File: src/rtl/pipe_add_pkg.sv
// Shared constants and the per-stage payload for the pipelined adder.
// PIPE_ADD_OVF_EN adds the operand sign bits to the payload for overflow detection.
package pipe_add_pkg;

  localparam int unsigned DefaultWidth  = 16;
  localparam int unsigned DefaultStages = 4;
  // Upper bound on WIDTH; payload fields are sized to it and unused bits stay zero.
  localparam int unsigned MaxWidth      = 64;

  typedef struct packed {
    logic [MaxWidth-1:0] a_rem;  // operand chunks not yet added
    logic [MaxWidth-1:0] b_rem;
    logic [MaxWidth-1:0] sum;    // completed lower sum chunks
    logic                carry;
`ifdef PIPE_ADD_OVF_EN
    logic                sign_a;
    logic                sign_b;
`endif
  } stage_payload_t;

endpackage

File: src/rtl/pipe_add_stage.sv
// One pipeline stage: adds chunk Idx of the operands plus the incoming carry and registers the
// result with a valid bit; holds its contents while stalled downstream.
module pipe_add_stage
  import pipe_add_pkg::*;
#(
  parameter int unsigned Cw  = 4,
  parameter int unsigned Idx = 0
) (
  input  logic           clk_i,
  input  logic           rst_n,
  input  logic           valid_i,
  input  stage_payload_t pay_i,
  input  logic           ready_i,
  output logic           valid_o,
  output stage_payload_t pay_o
);

  localparam int unsigned Lsb = Idx * Cw;

  logic           valid_q;
  logic           load;
  logic [Cw:0]    chunk_sum;
  stage_payload_t pay_d, pay_q;

  assign load      = !valid_q || ready_i;
  assign chunk_sum = {1'b0, pay_i.a_rem[Lsb +: Cw]} + {1'b0, pay_i.b_rem[Lsb +: Cw]}
                   + {{Cw{1'b0}}, pay_i.carry};

  always_comb begin
    pay_d                   = pay_i;
    // Consumed operand chunks are cleared so only the remaining ones travel on.
    pay_d.a_rem[Lsb +: Cw]  = '0;
    pay_d.b_rem[Lsb +: Cw]  = '0;
    pay_d.sum[Lsb +: Cw]    = chunk_sum[Cw-1:0];
    pay_d.carry             = chunk_sum[Cw];
  end

  always_ff @(posedge clk_i or negedge rst_n) begin
    if (!rst_n) begin
      valid_q <= 1'b0;
      pay_q   <= '0;
    end else if (load) begin
      valid_q <= valid_i;
      if (valid_i) begin
        pay_q <= pay_d;
      end
    end
  end

  assign valid_o = valid_q;
  assign pay_o   = pay_q;

endmodule

File: src/rtl/pipe_add.sv
// Pipelined ripple adder: STAGES chunk adders of WIDTH/STAGES bits with valid/ready flow control.
// Define PIPE_ADD_OVF_EN to produce the signed overflow flag; otherwise ovf is tied low.
module pipe_add
  import pipe_add_pkg::*;
#(
  parameter int unsigned WIDTH  = DefaultWidth,
  parameter int unsigned STAGES = DefaultStages
) (
  input  logic             clk,
  input  logic             rst_n,
  input  logic             in_valid,
  output logic             in_ready,
  input  logic [WIDTH-1:0] a,
  input  logic [WIDTH-1:0] b,
  input  logic             c_in,
  output logic             out_valid,
  input  logic             out_ready,
  output logic [WIDTH-1:0] sum,
  output logic             c_out,
  output logic             ovf
);

  localparam int unsigned CW = WIDTH / STAGES;

  if (STAGES == 0 || (WIDTH % STAGES) != 0 || WIDTH > MaxWidth) begin : g_bad_cfg
    $error("pipe_add: need STAGES >= 1, WIDTH a multiple of STAGES, WIDTH <= %0d", MaxWidth);
  end

  logic [STAGES:0] vchain;
  logic [STAGES:0] ready;
  stage_payload_t  pay_in;
  stage_payload_t  pay [STAGES+1];

  always_comb begin
    pay_in                   = '0;
    pay_in.a_rem[WIDTH-1:0]  = a;
    pay_in.b_rem[WIDTH-1:0]  = b;
    pay_in.carry             = c_in;
`ifdef PIPE_ADD_OVF_EN
    pay_in.sign_a            = a[WIDTH-1];
    pay_in.sign_b            = b[WIDTH-1];
`endif
  end

  assign vchain[0] = in_valid;
  assign pay[0]    = pay_in;

  // ready_k = !v_k || ready_{k+1}, unrolled from the output end so no signal feeds itself.
  always_comb begin
    logic acc;
    acc           = out_ready;
    ready[STAGES] = out_ready;
    for (int k = int'(STAGES) - 1; k >= 0; k--) begin
      acc      = acc || !vchain[k+1];
      ready[k] = acc;
    end
  end

  for (genvar k = 0; k < STAGES; k++) begin : g_stage
    pipe_add_stage #(
      .Cw  (CW),
      .Idx (k)
    ) u_stage (
      .clk_i   (clk),
      .rst_n   (rst_n),
      .valid_i (vchain[k]),
      .pay_i   (pay[k]),
      .ready_i (ready[k+1]),
      .valid_o (vchain[k+1]),
      .pay_o   (pay[k+1])
    );
  end

  assign in_ready  = ready[0];
  assign out_valid = vchain[STAGES];
  assign sum       = pay[STAGES].sum[WIDTH-1:0];
  assign c_out     = pay[STAGES].carry;

`ifdef PIPE_ADD_OVF_EN
  assign ovf = (pay[STAGES].sign_a == pay[STAGES].sign_b) &&
               (pay[STAGES].sum[WIDTH-1] != pay[STAGES].sign_a);
`else
  assign ovf = 1'b0;
`endif

  // Operand fields are fully consumed by the last stage and upper sum bits are always zero.
  logic unused_last;
  assign unused_last = ^{pay[STAGES].a_rem, pay[STAGES].b_rem, pay[STAGES].sum};

endmodule

File: config.mk
export PLATFORM = asap7
export DESIGN_NAME = pipe_add
export DESIGN_NICKNAME = d
export VERILOG_FILES = /design/src/rtl/pipe_add_pkg.sv /design/src/rtl/pipe_add_stage.sv /design/src/rtl/pipe_add.sv
export SDC_FILE = /design/constraint.sdc
export NUM_CORES = 1
export LEC_CHECK = 0
export BUFFER_PORTS_ARGS = -buffer_cell BUFx4_ASAP7_75t_R
export CORE_ASPECT_RATIO = 1.25
export CORE_MARGIN = 1.5
export CORE_UTILIZATION = 59
export CORNER = BC
export CTS_CLUSTER_DIAMETER = 50
export DETAILED_ROUTE_END_ITERATION = 6
export PLACE_DENSITY_LB_ADDON = 0.12
export RECOVER_POWER = 50
export SYNTH_ARGS = -nofsm -noshare
export SYNTH_HDL_FRONTEND = slang
export SYNTH_SLANG_ARGS = --single-unit
File: constraint.sdc
# times in ps, capacitances in fF
create_clock -name clk -period 210 [get_ports clk]
set_input_delay 21 -clock clk [delete_from_list [all_inputs] [get_ports clk]]
set_output_delay 21 -clock clk [all_outputs]
set_load 0.5 [all_outputs]
* After elaboration in Yosys (flattened, before gate mapping)
Index checks and enable logic that the tools add are counted.
Storage, ports and cells: output and inout port bits 20, register bits 96, input bits 37
Operators by class: reduce and logical (&&, ||, !) cells 12, $add $sub $neg 8
Operator list (count):
- adder 4 x 4 -> 5 bit | 4
- adder 5 x 1 -> 5 bit | 4
- AND reduction 2 bit | 4
- zero test 1 bit | 4
- logical OR 1 bit | 4

* Longest topological paths before layout
Gate-level depths: netlist of the first run.
word-level depth 6, depth in mapped cells 8, depth with buffers taken out 8

* Modules after synthesis
A second synthesis of the first run with hierarchy kept.
Second synthesis, totals: cell total of the unflattened synthesis 3266, area total of the unflattened synthesis 479.886 um2
Modules (own cells, without submodules):
- pipe_add_stage | area each 119.775 um2, seq. area each 70.509 um2, cells an instance 814, times used 4
- pipe_add | area each 0.787 um2, seq. area each 0.000 um2, cells an instance 10, times used 1

* Least setup slack after synthesis of the first run
OpenSTA, ideal clock, no wires.
path type reg2reg, from register g_stage[0].u_stage.pay_q, in the netlist g_stage[0].u_stage.pay_o[69], to register g_stage[1].u_stage.pay_q, in the netlist g_stage[1].u_stage.pay_o[7], period minus slack after synthesis 190.2 ps, path slack 19.8 ps, arrival 175.5 ps, stages on the path, launching flop included 8, library setup time 14.7 ps, cells stage by stage DFFASRHQNx1 INVx1 FAx1 INVx1 FAx1 XOR2x2 XNOR2x2 OA21x2
On the way: cells in the longest elaborated chain, start to end 2
Ends and longest elaborated chain:
- start: declaration | line pipe_add_stage.sv:23 | stage_payload_t pay_d, pay_q;
- start signal: assignment | line pipe_add_stage.sv:45 | pay_q <= pay_d;
- adder 4 x 4 -> 5 bit | line pipe_add_stage.sv:26 | assign chunk_sum = {1'b0, pay_i.a_rem[Lsb +: Cw]} + {1'b0, pay_i.b_rem[Lsb +: Cw]}
- adder 5 x 1 -> 5 bit | line pipe_add_stage.sv:27 | + {{Cw{1'b0}}, pay_i.carry};
- end signal: assignment | line pipe_add_stage.sv:45
- end: declaration | line pipe_add_stage.sv:23
No other way between the ends. A chain may end at the register's enable or synchronous reset.

* Worst setup path after layout of the first run
Ends and elaborated chain as after synthesis.

==> out/qor.csv, run 1 <==
stage,metric,value,unit
placement,DP Wirelength,777,um
power_and_ir_drop,power per cell area,28600,mW/mm2
hold_path,HP Class,input port to flip-flop,
setup_path,Worst setup SP type,flip-flop,
final_layout,fin cells,690,
placement,DP Worst Slack,10.8,ps
timing,final count of hold timing violations,0,
synthesis,synthesized area per cell,0.166,um2
setup_path,CP Class,flip-flop to flip-flop,
job,max-cap violations,0,
route,DR vias,4062,
global_routing,vias in the first global route,3880,
synthesis,"Seq/Total Area, Yosys",54.5,%
timing,fin. max-slew vios,0,
die,Top Ports,57,
global_routing,GRT Util Overall,6.95,%
global_routing,GRT overflow,0,
timing,Final WS setup,6.51,ps
status,status,finished clean,
route,residual DRC count,0,
die,Die Ht,14.9,um
clocking,Worst-path clk slew,22,ps
setup_path,"Buf+Inv Stages, Crit Path",2,
synthesis,Yosys cell types,30,
final_layout,n_diodes,0,
setup_path,CP Max Fanout,2,
timing,Final period util,96.9,%
setup_path,arrival time at the worst endpoint,239,ps
setup_path,CP Data Required Time,245,ps
timing,achievable clock frequency,4.91,GHz
die,initial core utilization,60.9,%
synthesis,synthesized flop and latch total,96,
final_layout,share of cells above drive strength 1,37.9,%
setup_path,crit-path max cell delay,42,ps
die,row count,43,
power_and_ir_drop,Power Total,2.37,mW
timing,Max-slew headroom,52.0,%
clocking,CTS Root Cell,BUFx4,
timing,Tightest Pin Transition,154,ps
clocking,Num CTS Buffers,9,
power_and_ir_drop,maximum vdd drop,14.7,mV
placement,GP Congestion,0.496,
die,die width,12.5,um
route,post-detailed-route wirelength per cell,1.47,um
clocking,Clock Latency Late Sink,49,ps
timing,skew final,3.53,ps
final_layout,Layout Utilization,75.5,%
route,"antenna viol nets, final",0,
route,final WL,1020,um
synthesis,Synth Instances,401,
final_layout,most frequent cells in the layout,"DFFASRHQNx1 (96), TIEHIx1 (96), BUFx4 (63)",
die,Core Area,110,um2
clocking,CTS tree,built,
clocking,CTS H-Tree Depth,3,
timing,RSZ-0062 raised after global routing,false,
synthesis,yosys warns,1,
timing,final setup fails,0,
global_routing,pin count of the biggest net entering global routing,42,
setup_path,slowest CP cell,DFFASRHQNx1,
route,Via density,5.89,
setup_path,worst-path cell chain,INVx1 > FAx1 > INVx1 > FAx1 > XOR2x2 > XNOR2x2 > OA21x2,
die,Die Area,186,um2
clocking,clock sinks,96,
clocking,clock tree buffer depth,2,
final_layout,Fillers,574,
setup_path,crit path capture type,flip-flop,
synthesis,Syn Std Cell Area,66.8,um2
global_routing,first-pass GRT wire length,1720,um
route,Initial DRC Count,88,
setup_path,CP top delay family,XOR/XNOR gates,
power_and_ir_drop,leakage,41.2,nW
route,DRT Pass-1 Iters,4,
final_layout,area grow syn2layout,24.2,%
timing,post-route setup TNS,0,ps
placement,Cells after DPL,629,
final_layout,nets@finish,644,
placement,number of port buffers,55,
timing,Final min period,203,ps
## cell usage after synthesis
cell,count,area (um2)
MAJx2,14,1.84
XOR2x2,6,0.962
FAx1,8,1.63
NAND2x2,1,0.146
AND3x1,28,2.45
NOR2x1,23,2.01
OR2x2,1,0.0875
AOI21x1,39,4.55
AO21x1,12,1.05
AO21x2,20,2.04
AND2x2,21,1.84
BUFx4f,2,0.233
OAI21x1,1,0.117
AND2x4,1,0.146
INVx1,39,1.71
DFFASRHQNx1,96,36.4
BUFx6f,2,0.292
NAND2x1,29,2.54
BUFx12f,2,0.525
OR4x1,1,0.102
AOI221x1,1,0.204
TIEHIx1,1,0.0437
BUFx2,11,0.802
BUFx3,3,0.262
OR5x2,1,0.131
TIELOx1,1,0.0437
NAND3x2,1,0.292
AOI211x1,1,0.175
OA21x2,25,2.55
XNOR2x2,10,1.60
## layer usage
layer | wire length (um) | vias up | GRT usage, % | part of all wire [%]
M1 | - | 1577 | - | -
M2 | 367 | 2265 | 14.9 | 36
M3 | 519 | 191 | 14.3 | 51
M4 | 102 | 29 | 2.67 | 10
M5 | 29 | 0 | 2.26 | 2.9
M6 | 0 | 0 | 0 | 0
M7 | 0 | - | 0 | 0
## through the flow
step | hold WS, ps | cell area (um2)
2_1_floorplan | 4.10 | 70.9
3_3_place_gp | 37.5 | 78.0
3_5_place_dp | 37.0 | 78.0
4_1_cts | 0.201 | 82.1
5_1_grt | 0.142 | 82.9
6_report | 1.65 | 82.9
## worst min-delay path, cell delays in order
cell and delay (ps):
BUFx2 10, BUFx4 17, AO21x2 17
## sequential cells by signal (all words and copies together), names as in the netlist
register,flops
g_stage.u_stage.pay_o,92
g_stage.u_stage.valid_o,4
## cell type report
class	count	area (um2)	share of cell area [%]
tie cells	97	4.24	5.12
flip-flops and latches	96	36.4	43.9
well taps	86	2.51	3.03
multi-input cells	244	26.5	31.9
clock buffers	12	1.24	1.50
inverters	39	1.71	2.06
clock inverters	4	0.350	0.422
repair buffers	112	9.99	12.0
## path summary, 6_finish.rpt
path,start,to,slack (ps),cells after the start
setup reg to reg,g_stage[0].u_stage.pay_o[69]$_DFFE_PN0P_,g_stage[1].u_stage.pay_o[7]$_DFFE_PN0P_,7,7
setup / recovery,g_stage[0].u_stage.pay_o[69]$_DFFE_PN0P_,g_stage[1].u_stage.pay_o[7]$_DFFE_PN0P_,7,7
hold reg to reg,g_stage[1].u_stage.pay_o[1]$_DFFE_PN0P_,g_stage[1].u_stage.pay_o[1]$_DFFE_PN0P_,39,1
min in group asynchronous,rst_n,g_stage[2].u_stage.pay_o[2]$_DFFE_PN0P_,22,3
max in group asynchronous,rst_n,g_stage[0].u_stage.pay_o[138]$_DFFE_PN0P_,107,4
hold / removal,a[15],g_stage[0].u_stage.pay_o[144]$_DFFE_PN0P_,2,3
## where the power goes
part | internal [mW] | total [mW] | switching, mW
clock network | 0.148 | 0.378 | 0.229
registers | 0.935 | 1.09 | 0.157
logic | 0.536 | 0.904 | 0.368
## logic make-up (layout without fill, tap and decap cells)
logic type	Yosys count	count (layout)	share of synthesized area (%)
flops	96	96	54.5
buf+inv	59	167	5.72
fa+ha+maj	22	22	5.20
compound gates	99	99	16.0
xor+xnor	16	16	3.84
other cells	2	97	0.131
simple gates	107	107	14.6
## repair_timing
action	4_1_cts	5_1_grt
gates resized for setup	0	2
pin swaps	0	4
hold endpoints to repair	74	11
setup buffers	4	1
setup endpoints to repair	1	3
hold buffers	29	11
cloned	0	0
Note: power is estimated with default switching activity, not from simulation.
==> inputs of run 2 (changes only) <==
Settings changed: ABC_AREA from default to 1.
==> out/qor.csv, run 2 <==
stage,metric,value,unit
clocking,CTS H-Tree Depth,3,
route,Via density,5.79,
timing,Final period util,91.5,%
hold_path,HP Class,input port to flip-flop,
timing,final setup fails,0,
synthesis,synthesized flop and latch total,96,
die,initial core utilization,61.2,%
setup_path,arrival time at the worst endpoint,171,ps
synthesis,share of Yosys cell area claimed by the top area cell type,53.6,%
power_and_ir_drop,power per cell area,27000,mW/mm2
setup_path,Worst setup SP type,flip-flop,
setup_path,crit path capture type,primary output,
clocking,clock sinks,96,
route,DRT Pass-1 Iters,3,
setup_path,CP top delay family,simple AND/OR/NAND/NOR gates,
placement,DP Wirelength,773,um
power_and_ir_drop,power share of the clock group,17.5,%
power_and_ir_drop,share of power burned in registers,44.6,%
power_and_ir_drop,Pint,1.51,mW
route,post-detailed-route wirelength per cell,1.44,um
power_and_ir_drop,Psw,803,uW
timing,hold slack,1.36,ps
synthesis,most numerous cell in the Yosys netlist,DFFASRHQNx1,
final_layout,n_diodes,0,
timing,Max-slew headroom,71.8,%
route,DRT M2 WL,372,um
timing,RSZ-0062 raised after global routing,false,
synthesis,Synth area leaders,"DFFASRHQNx1 (54%), OAI21x1 (8.6%), AO21x1 (7.1%)",
final_layout,most frequent cells in the layout,"DFFASRHQNx1 (96), TIEHIx1 (96), INVx1 (65)",
die,row count,43,
synthesis,synthesized area per cell,0.154,um2
synthesis,Synth area leader,DFFASRHQNx1,
power_and_ir_drop,Gate power share,37.9,%
final_layout,area grow syn2layout,25.7,%
timing,skew final,3.64,ps
synthesis,yosys warns,1,
route,DR vias,4262,
setup_path,crit-path max cell delay,49,ps
clocking,clock tree buffer depth,2,
placement,number of port buffers,55,
timing,final count of hold timing violations,0,
final_layout,nets@finish,690,
placement,Cells after DPL,667,
route,residual DRC count,0,
die,Die Area,189,um2
setup_path,CP Data Required Time,189,ps
synthesis,prevailing post-synth register cell,DFFASRHQNx1,
power_and_ir_drop,switching share of total power,34.8,%
setup_path,worst-path cell chain,NOR2x1 > AND3x4 > NAND2x1 > BUFx4,
route,final WL,1060,um
job,max-cap violations,0,
synthesis,Yosys cell types,26,
synthesis,"Seq/Total Area, Yosys",53.6,%
setup_path,slowest CP cell,DFFASRHQNx1,
final_layout,share of cells above drive strength 1,26.2,%
placement,GP Congestion,0.520,
synthesis,Synth Instances,440,
route,"antenna viol nets, final",0,
route,routed wl M3,559,um
route,routed wl M4,92,um
final_layout,fin cells,736,
timing,fin. max-slew vios,0,
clocking,CTS Root Cell,BUFx4,
die,Die Ht,15.0,um
global_routing,first-pass GRT wire length,1860,um
setup_path,CP Class,flip-flop to primary output,
synthesis,Syn Std Cell Area,68.0,um2
synthesis,Post-synth ARST share,100,%
clocking,CTS tree,built,
global_routing,vias in the first global route,4150,
global_routing,pin count of the biggest net entering global routing,43,
die,Core Area,111,um2
power_and_ir_drop,leakage,37.6,nW
status,status,finished clean,
clocking,Num CTS Buffers,9,
global_routing,GRT overflow,0,
power_and_ir_drop,maximum vdd drop,12.9,mV
route,Initial DRC Count,144,
clocking,Clock Latency Late Sink,49,ps
setup_path,"Buf+Inv Stages, Crit Path",1,
timing,Final min period,192,ps
timing,achievable clock frequency,5.21,GHz
die,Top Ports,57,
timing,Tightest Pin Transition,90.1,ps
final_layout,max reg flops,92,
timing,post-route setup TNS,0,ps
clocking,Worst-path clk slew,22,ps
synthesis,commonest cells in the netlist,"DFFASRHQNx1 (96), INVx1 (65), AO21x1 (55)",
global_routing,GRT Util Overall,7.20,%
setup_path,CP Max Fanout,3,
die,die width,12.6,um
-- run 2: worst paths after layout --
check,slack [ps],start,to,depth (start not counted)
max in group asynchronous,122,rst_n,g_stage[1].u_stage.valid_o$_DFFE_PN0P_,4
hold reg to reg,37,g_stage[0].u_stage.pay_o[138]$_DFFE_PN0P_,g_stage[1].u_stage.pay_o[138]$_DFFE_PN0P_,1
setup reg to reg,23,g_stage[3].u_stage.valid_o$_DFFE_PN0P_,g_stage[0].u_stage.pay_o[137]$_DFFE_PN0P_,6
setup / recovery,18,g_stage[3].u_stage.valid_o$_DFFE_PN0P_,in_ready,4
min in group asynchronous,7,rst_n,g_stage[1].u_stage.pay_o[73]$_DFFE_PN0P_,3
hold / removal,1,b[6],g_stage[0].u_stage.pay_o[71]$_DFFE_PN0P_,4
-- run 2: what timing repair did --
item / in CTS / in global routing
hold endpoints to repair: 76 / 3
hold buffers: 49 / 3
gates resized for setup: 0 / 0
setup endpoints to repair: 1 / 0
setup buffers: 1 / 0
-- run 2: power groups by stage --
stage / Sequential [mW] / Clock (mW) / Combinational (mW)
floorplan: 1.03 / 0 / 0.673
global placement: 1.05 / 0 / 0.845
detailed placement: 1.05 / 0 / 0.856
CTS: 1.03 / 0.406 / 0.883
global route: 1.04 / 0.423 / 0.927
finish: 1.03 / 0.404 / 0.876
-- run 2: logic make-up (layout without fill, tap and decap cells) --
kind of cell	after synthesis	in the layout	synth area share, %
AO/OA/AOI/OAI	129	129	19.9
XOR/XNOR	13	13	3.07
adder cells (fa/ha/maj)	9	9	2.60
buffers and inverters	86	201	6.99
flip-flops	96	96	53.6
other	2	97	0.129
AND/OR/NAND/NOR	105	105	13.8
-- run 2: layer usage --
layer	up-vias	part of all wire, %	GRT usage, %
M1	1671	-	-
M2	2348	35	15.3
M3	210	53	15.2
M4	33	8.7	2.46
M5	0	3.2	2.19
M6	0	0	0
M7	-	0	0
-- run 2: worst reg2reg max path, stage by stage (launching register included) --
cell	delay [ps]
DFFASRHQNx1	49
NOR2x1	18
AND3x4	24
AOI21x1	31
BUFx6f	32
NAND2x1	15
OAI21x1	7
-- run 2: cell type report --
| type | instances | area [um2] |
|---|---|---|
| Inverter | 66 | 2.90 |
| Clock inverter | 5 | 0.671 |
| Multi-Input combinational cell | 256 | 26.7 |
| Tie cell | 97 | 4.24 |
| Tap cell | 86 | 2.51 |
| Clock buffer | 11 | 1.27 |
| Sequential cell | 96 | 36.4 |
| Timing Repair Buffer | 119 | 10.7 |
| Fill cell | 538 | 25.5 |
-- run 2: metrics by stage --
| stage | util [%] | area, um2 | setup WS (ps) | total power, mW |
|---|---|---|---|---|
| after floorplan | - | 72.1 | 31.7 | 1.71 |
| after global placement | 71.9 | 79.8 | 28.3 | 1.89 |
| after detailed placement | 71.9 | 79.8 | 27.2 | 1.91 |
| after CTS | 77.0 | 85.4 | 16.2 | 2.32 |
| after global routing | 77.0 | 85.4 | 9.93 | 2.39 |
| final | 77.0 | 85.4 | 17.9 | 2.31 |
==> inputs of run 3 (changes only) <==
--- a/config.mk
+++ b/config.mk
@@ -10,3 +10,2 @@
 export CORE_ASPECT_RATIO = 1.25
-export CORE_MARGIN = 1.5
 export CORE_UTILIZATION = 59
==> constraint.sdc (replaced) <==
# times in ps, capacitances in fF
create_clock -name clk -period 210 [get_ports clk]
set_input_delay 10.5 -clock clk [delete_from_list [all_inputs] [get_ports clk]]
set_output_delay 10.5 -clock clk [all_outputs]
set_load 0.5 [all_outputs]
==> out/qor.csv, run 3 (same netlist as run 2, synthesis figures left out) <==
stage,metric,value,unit
power_and_ir_drop,Psw,778,uW
die,Die Ht,14.0,um
setup_path,CP Depth,4,
placement,GP Congestion,0.524,
placement,number of port buffers,55,
setup_path,CP Max Fanout,16,
power_and_ir_drop,Pint,1.56,mW
power_and_ir_drop,leakage,38.0,nW
timing,Max-slew headroom,53.4,%
global_routing,pin count of the biggest net entering global routing,47,
final_layout,most frequent cells in the layout,"DFFASRHQNx1 (96), TIEHIx1 (96), BUFx2 (66)",
timing,fin. max-slew vios,0,
timing,final count of hold timing violations,0,
final_layout,max reg flops,92,
final_layout,nets@finish,697,
clocking,Worst-path clk slew,18,ps
route,post-detailed-route wirelength per cell,1.40,um
hold_path,WHS Path Cells,4,
placement,DP Worst Slack,22.7,ps
timing,final setup fails,0,
die,initial core utilization,59.8,%
setup_path,crit path capture type,primary output,
route,final WL,1040,um
final_layout,area grow syn2layout,26.3,%
final_layout,n_diodes,0,
route,"antenna viol nets, final",0,
power_and_ir_drop,power share of the clock group,18.3,%
global_routing,vias in the first global route,4124,
timing,achievable clock frequency,5.02,GHz
die,Top Ports,57,
route,Via density,5.66,
timing,Final min period,199,ps
clocking,Clock Latency Late Sink,49,ps
setup_path,CP Class,flip-flop to primary output,
setup_path,crit-path max cell delay,58,ps
setup_path,Reg2Reg Depth,6,
timing,Tightest Pin Transition,149,ps
final_layout,share of cells above drive strength 1,26.9,%
global_routing,GRT Util Overall,8.51,%
die,die width,11.6,um
placement,DP Wirelength,761,um
global_routing,first-pass GRT wire length,1810,um
power_and_ir_drop,share of power burned in registers,44.2,%
timing,Final period util,94.9,%
setup_path,worst-path cell chain,INVx1 > BUFx3 > NAND2x1 > BUFx4,
die,Core Area,114,um2
job,max-cap violations,0,
setup_path,CP top delay family,buffers and inverters,
final_layout,Fillers,556,
die,row count,44,
clocking,CTS tree,built,
final_layout,Layout Utilization,75.6,%
setup_path,arrival time at the worst endpoint,189,ps
route,DR vias,4220,
route,Initial DRC Count,115,
clocking,CTS Root Cell,BUFx4,
power_and_ir_drop,power per cell area,27200,mW/mm2
final_layout,area taken by multi-input logic gates,26.7,um2
clocking,Post-CTS Setup Inserts,0,
setup_path,slowest CP cell,DFFASRHQNx1,
final_layout,area of all sequential standard cells,36.4,um2
die,Die Area,162,um2
setup_path,CP Data Required Time,200,ps
clocking,clock tree buffer depth,2,
status,status,finished clean,
clocking,CTS H-Tree Depth,3,
route,DRT Pass-1 Iters,4,
route,residual DRC count,0,
hold_path,HP Class,input port to flip-flop,
setup_path,Worst setup SP type,flip-flop,
power_and_ir_drop,Gate power share,37.6,%
timing,Final WS setup,10.7,ps
global_routing,GRT overflow,0,
power_and_ir_drop,Power Total,2.33,mW
power_and_ir_drop,maximum vdd drop,9.48,mV
setup_path,"Buf+Inv Stages, Crit Path",3,
timing,post-route setup TNS,0,ps
power_and_ir_drop,switching share of total power,33.4,%
clocking,clock sinks,96,
timing,skew final,4.00,ps
clocking,Num CTS Buffers,9,
timing,RSZ-0062 raised after global routing,false,
run 3: power by group through the flow:
stage	logic (mW)	clock network (mW)	registers, mW
after floorplan	0.673	0	1.03
after global placement	0.839	0	1.05
after global routing	0.926	0.446	1.05
after CTS	0.882	0.429	1.03
final	0.876	0.426	1.03
after detailed placement	0.852	0	1.05
run 3: final timing paths:
check                                                                from                                         to  slack (ps)
worst min register to register  g_stage[0].u_stage.pay_o[133]$_DFFE_PN0P_  g_stage[0].u_stage.pay_o[133]$_DFFE_PN0P_          38
worst max register to register   g_stage[0].u_stage.pay_o[69]$_DFFE_PN0P_    g_stage[1].u_stage.pay_o[7]$_DFFE_PN0P_          20
max in group asynchronous                                           rst_n  g_stage[0].u_stage.pay_o[139]$_DFFE_PN0P_         149
worst min-delay path                                                 a[1]    g_stage[0].u_stage.pay_o[2]$_DFFE_PN0P_           2
min in group asynchronous                                           rst_n    g_stage[3].u_stage.pay_o[7]$_DFFE_PN0P_          10
worst max-delay path               g_stage[0].u_stage.valid_o$_DFFE_PN0P_                                   in_ready          11
run 3: area by class of cell:
cell class	instances	area share, %
clock buffers	15	2.07
clock inverters	1	0.102
inverters	66	3.38
multi-input cells	256	31.1
flip-flops and latches	96	42.4
well taps	88	2.99
tie cells	97	4.94
repair buffers	126	13.0
run 3: repair_timing:
item | CTS | global route
gates resized for setup | 0 | 0
hold endpoints to repair | 77 | 0
hold buffers | 61 | 0
run 3: worst min-delay path: stages:
cell	delay (ps)
BUFx4	18
FAx1	13
BUFx2	15
OAI21x1	6
run 3: stage by stage:
step | cell area (um2) | std cells | hold WS [ps]
global placement | 79.6 | 668 | 29.3
detailed placement | 79.6 | 668 | 29.8
CTS | 85.9 | 745 | 0.521
global route | 85.8 | 745 | 0.729
floorplan | 72.1 | 535 | -6.40
finish | 85.8 | 745 | 1.52
run 3: metal layers:
metal / track usage, % / wire [um]
M4: 2.65 / 79
M5: 3.14 / 40
M7: 0 / 0
M6: 0 / 0
M3: 18.1 / 557
M2: 17.9 / 365
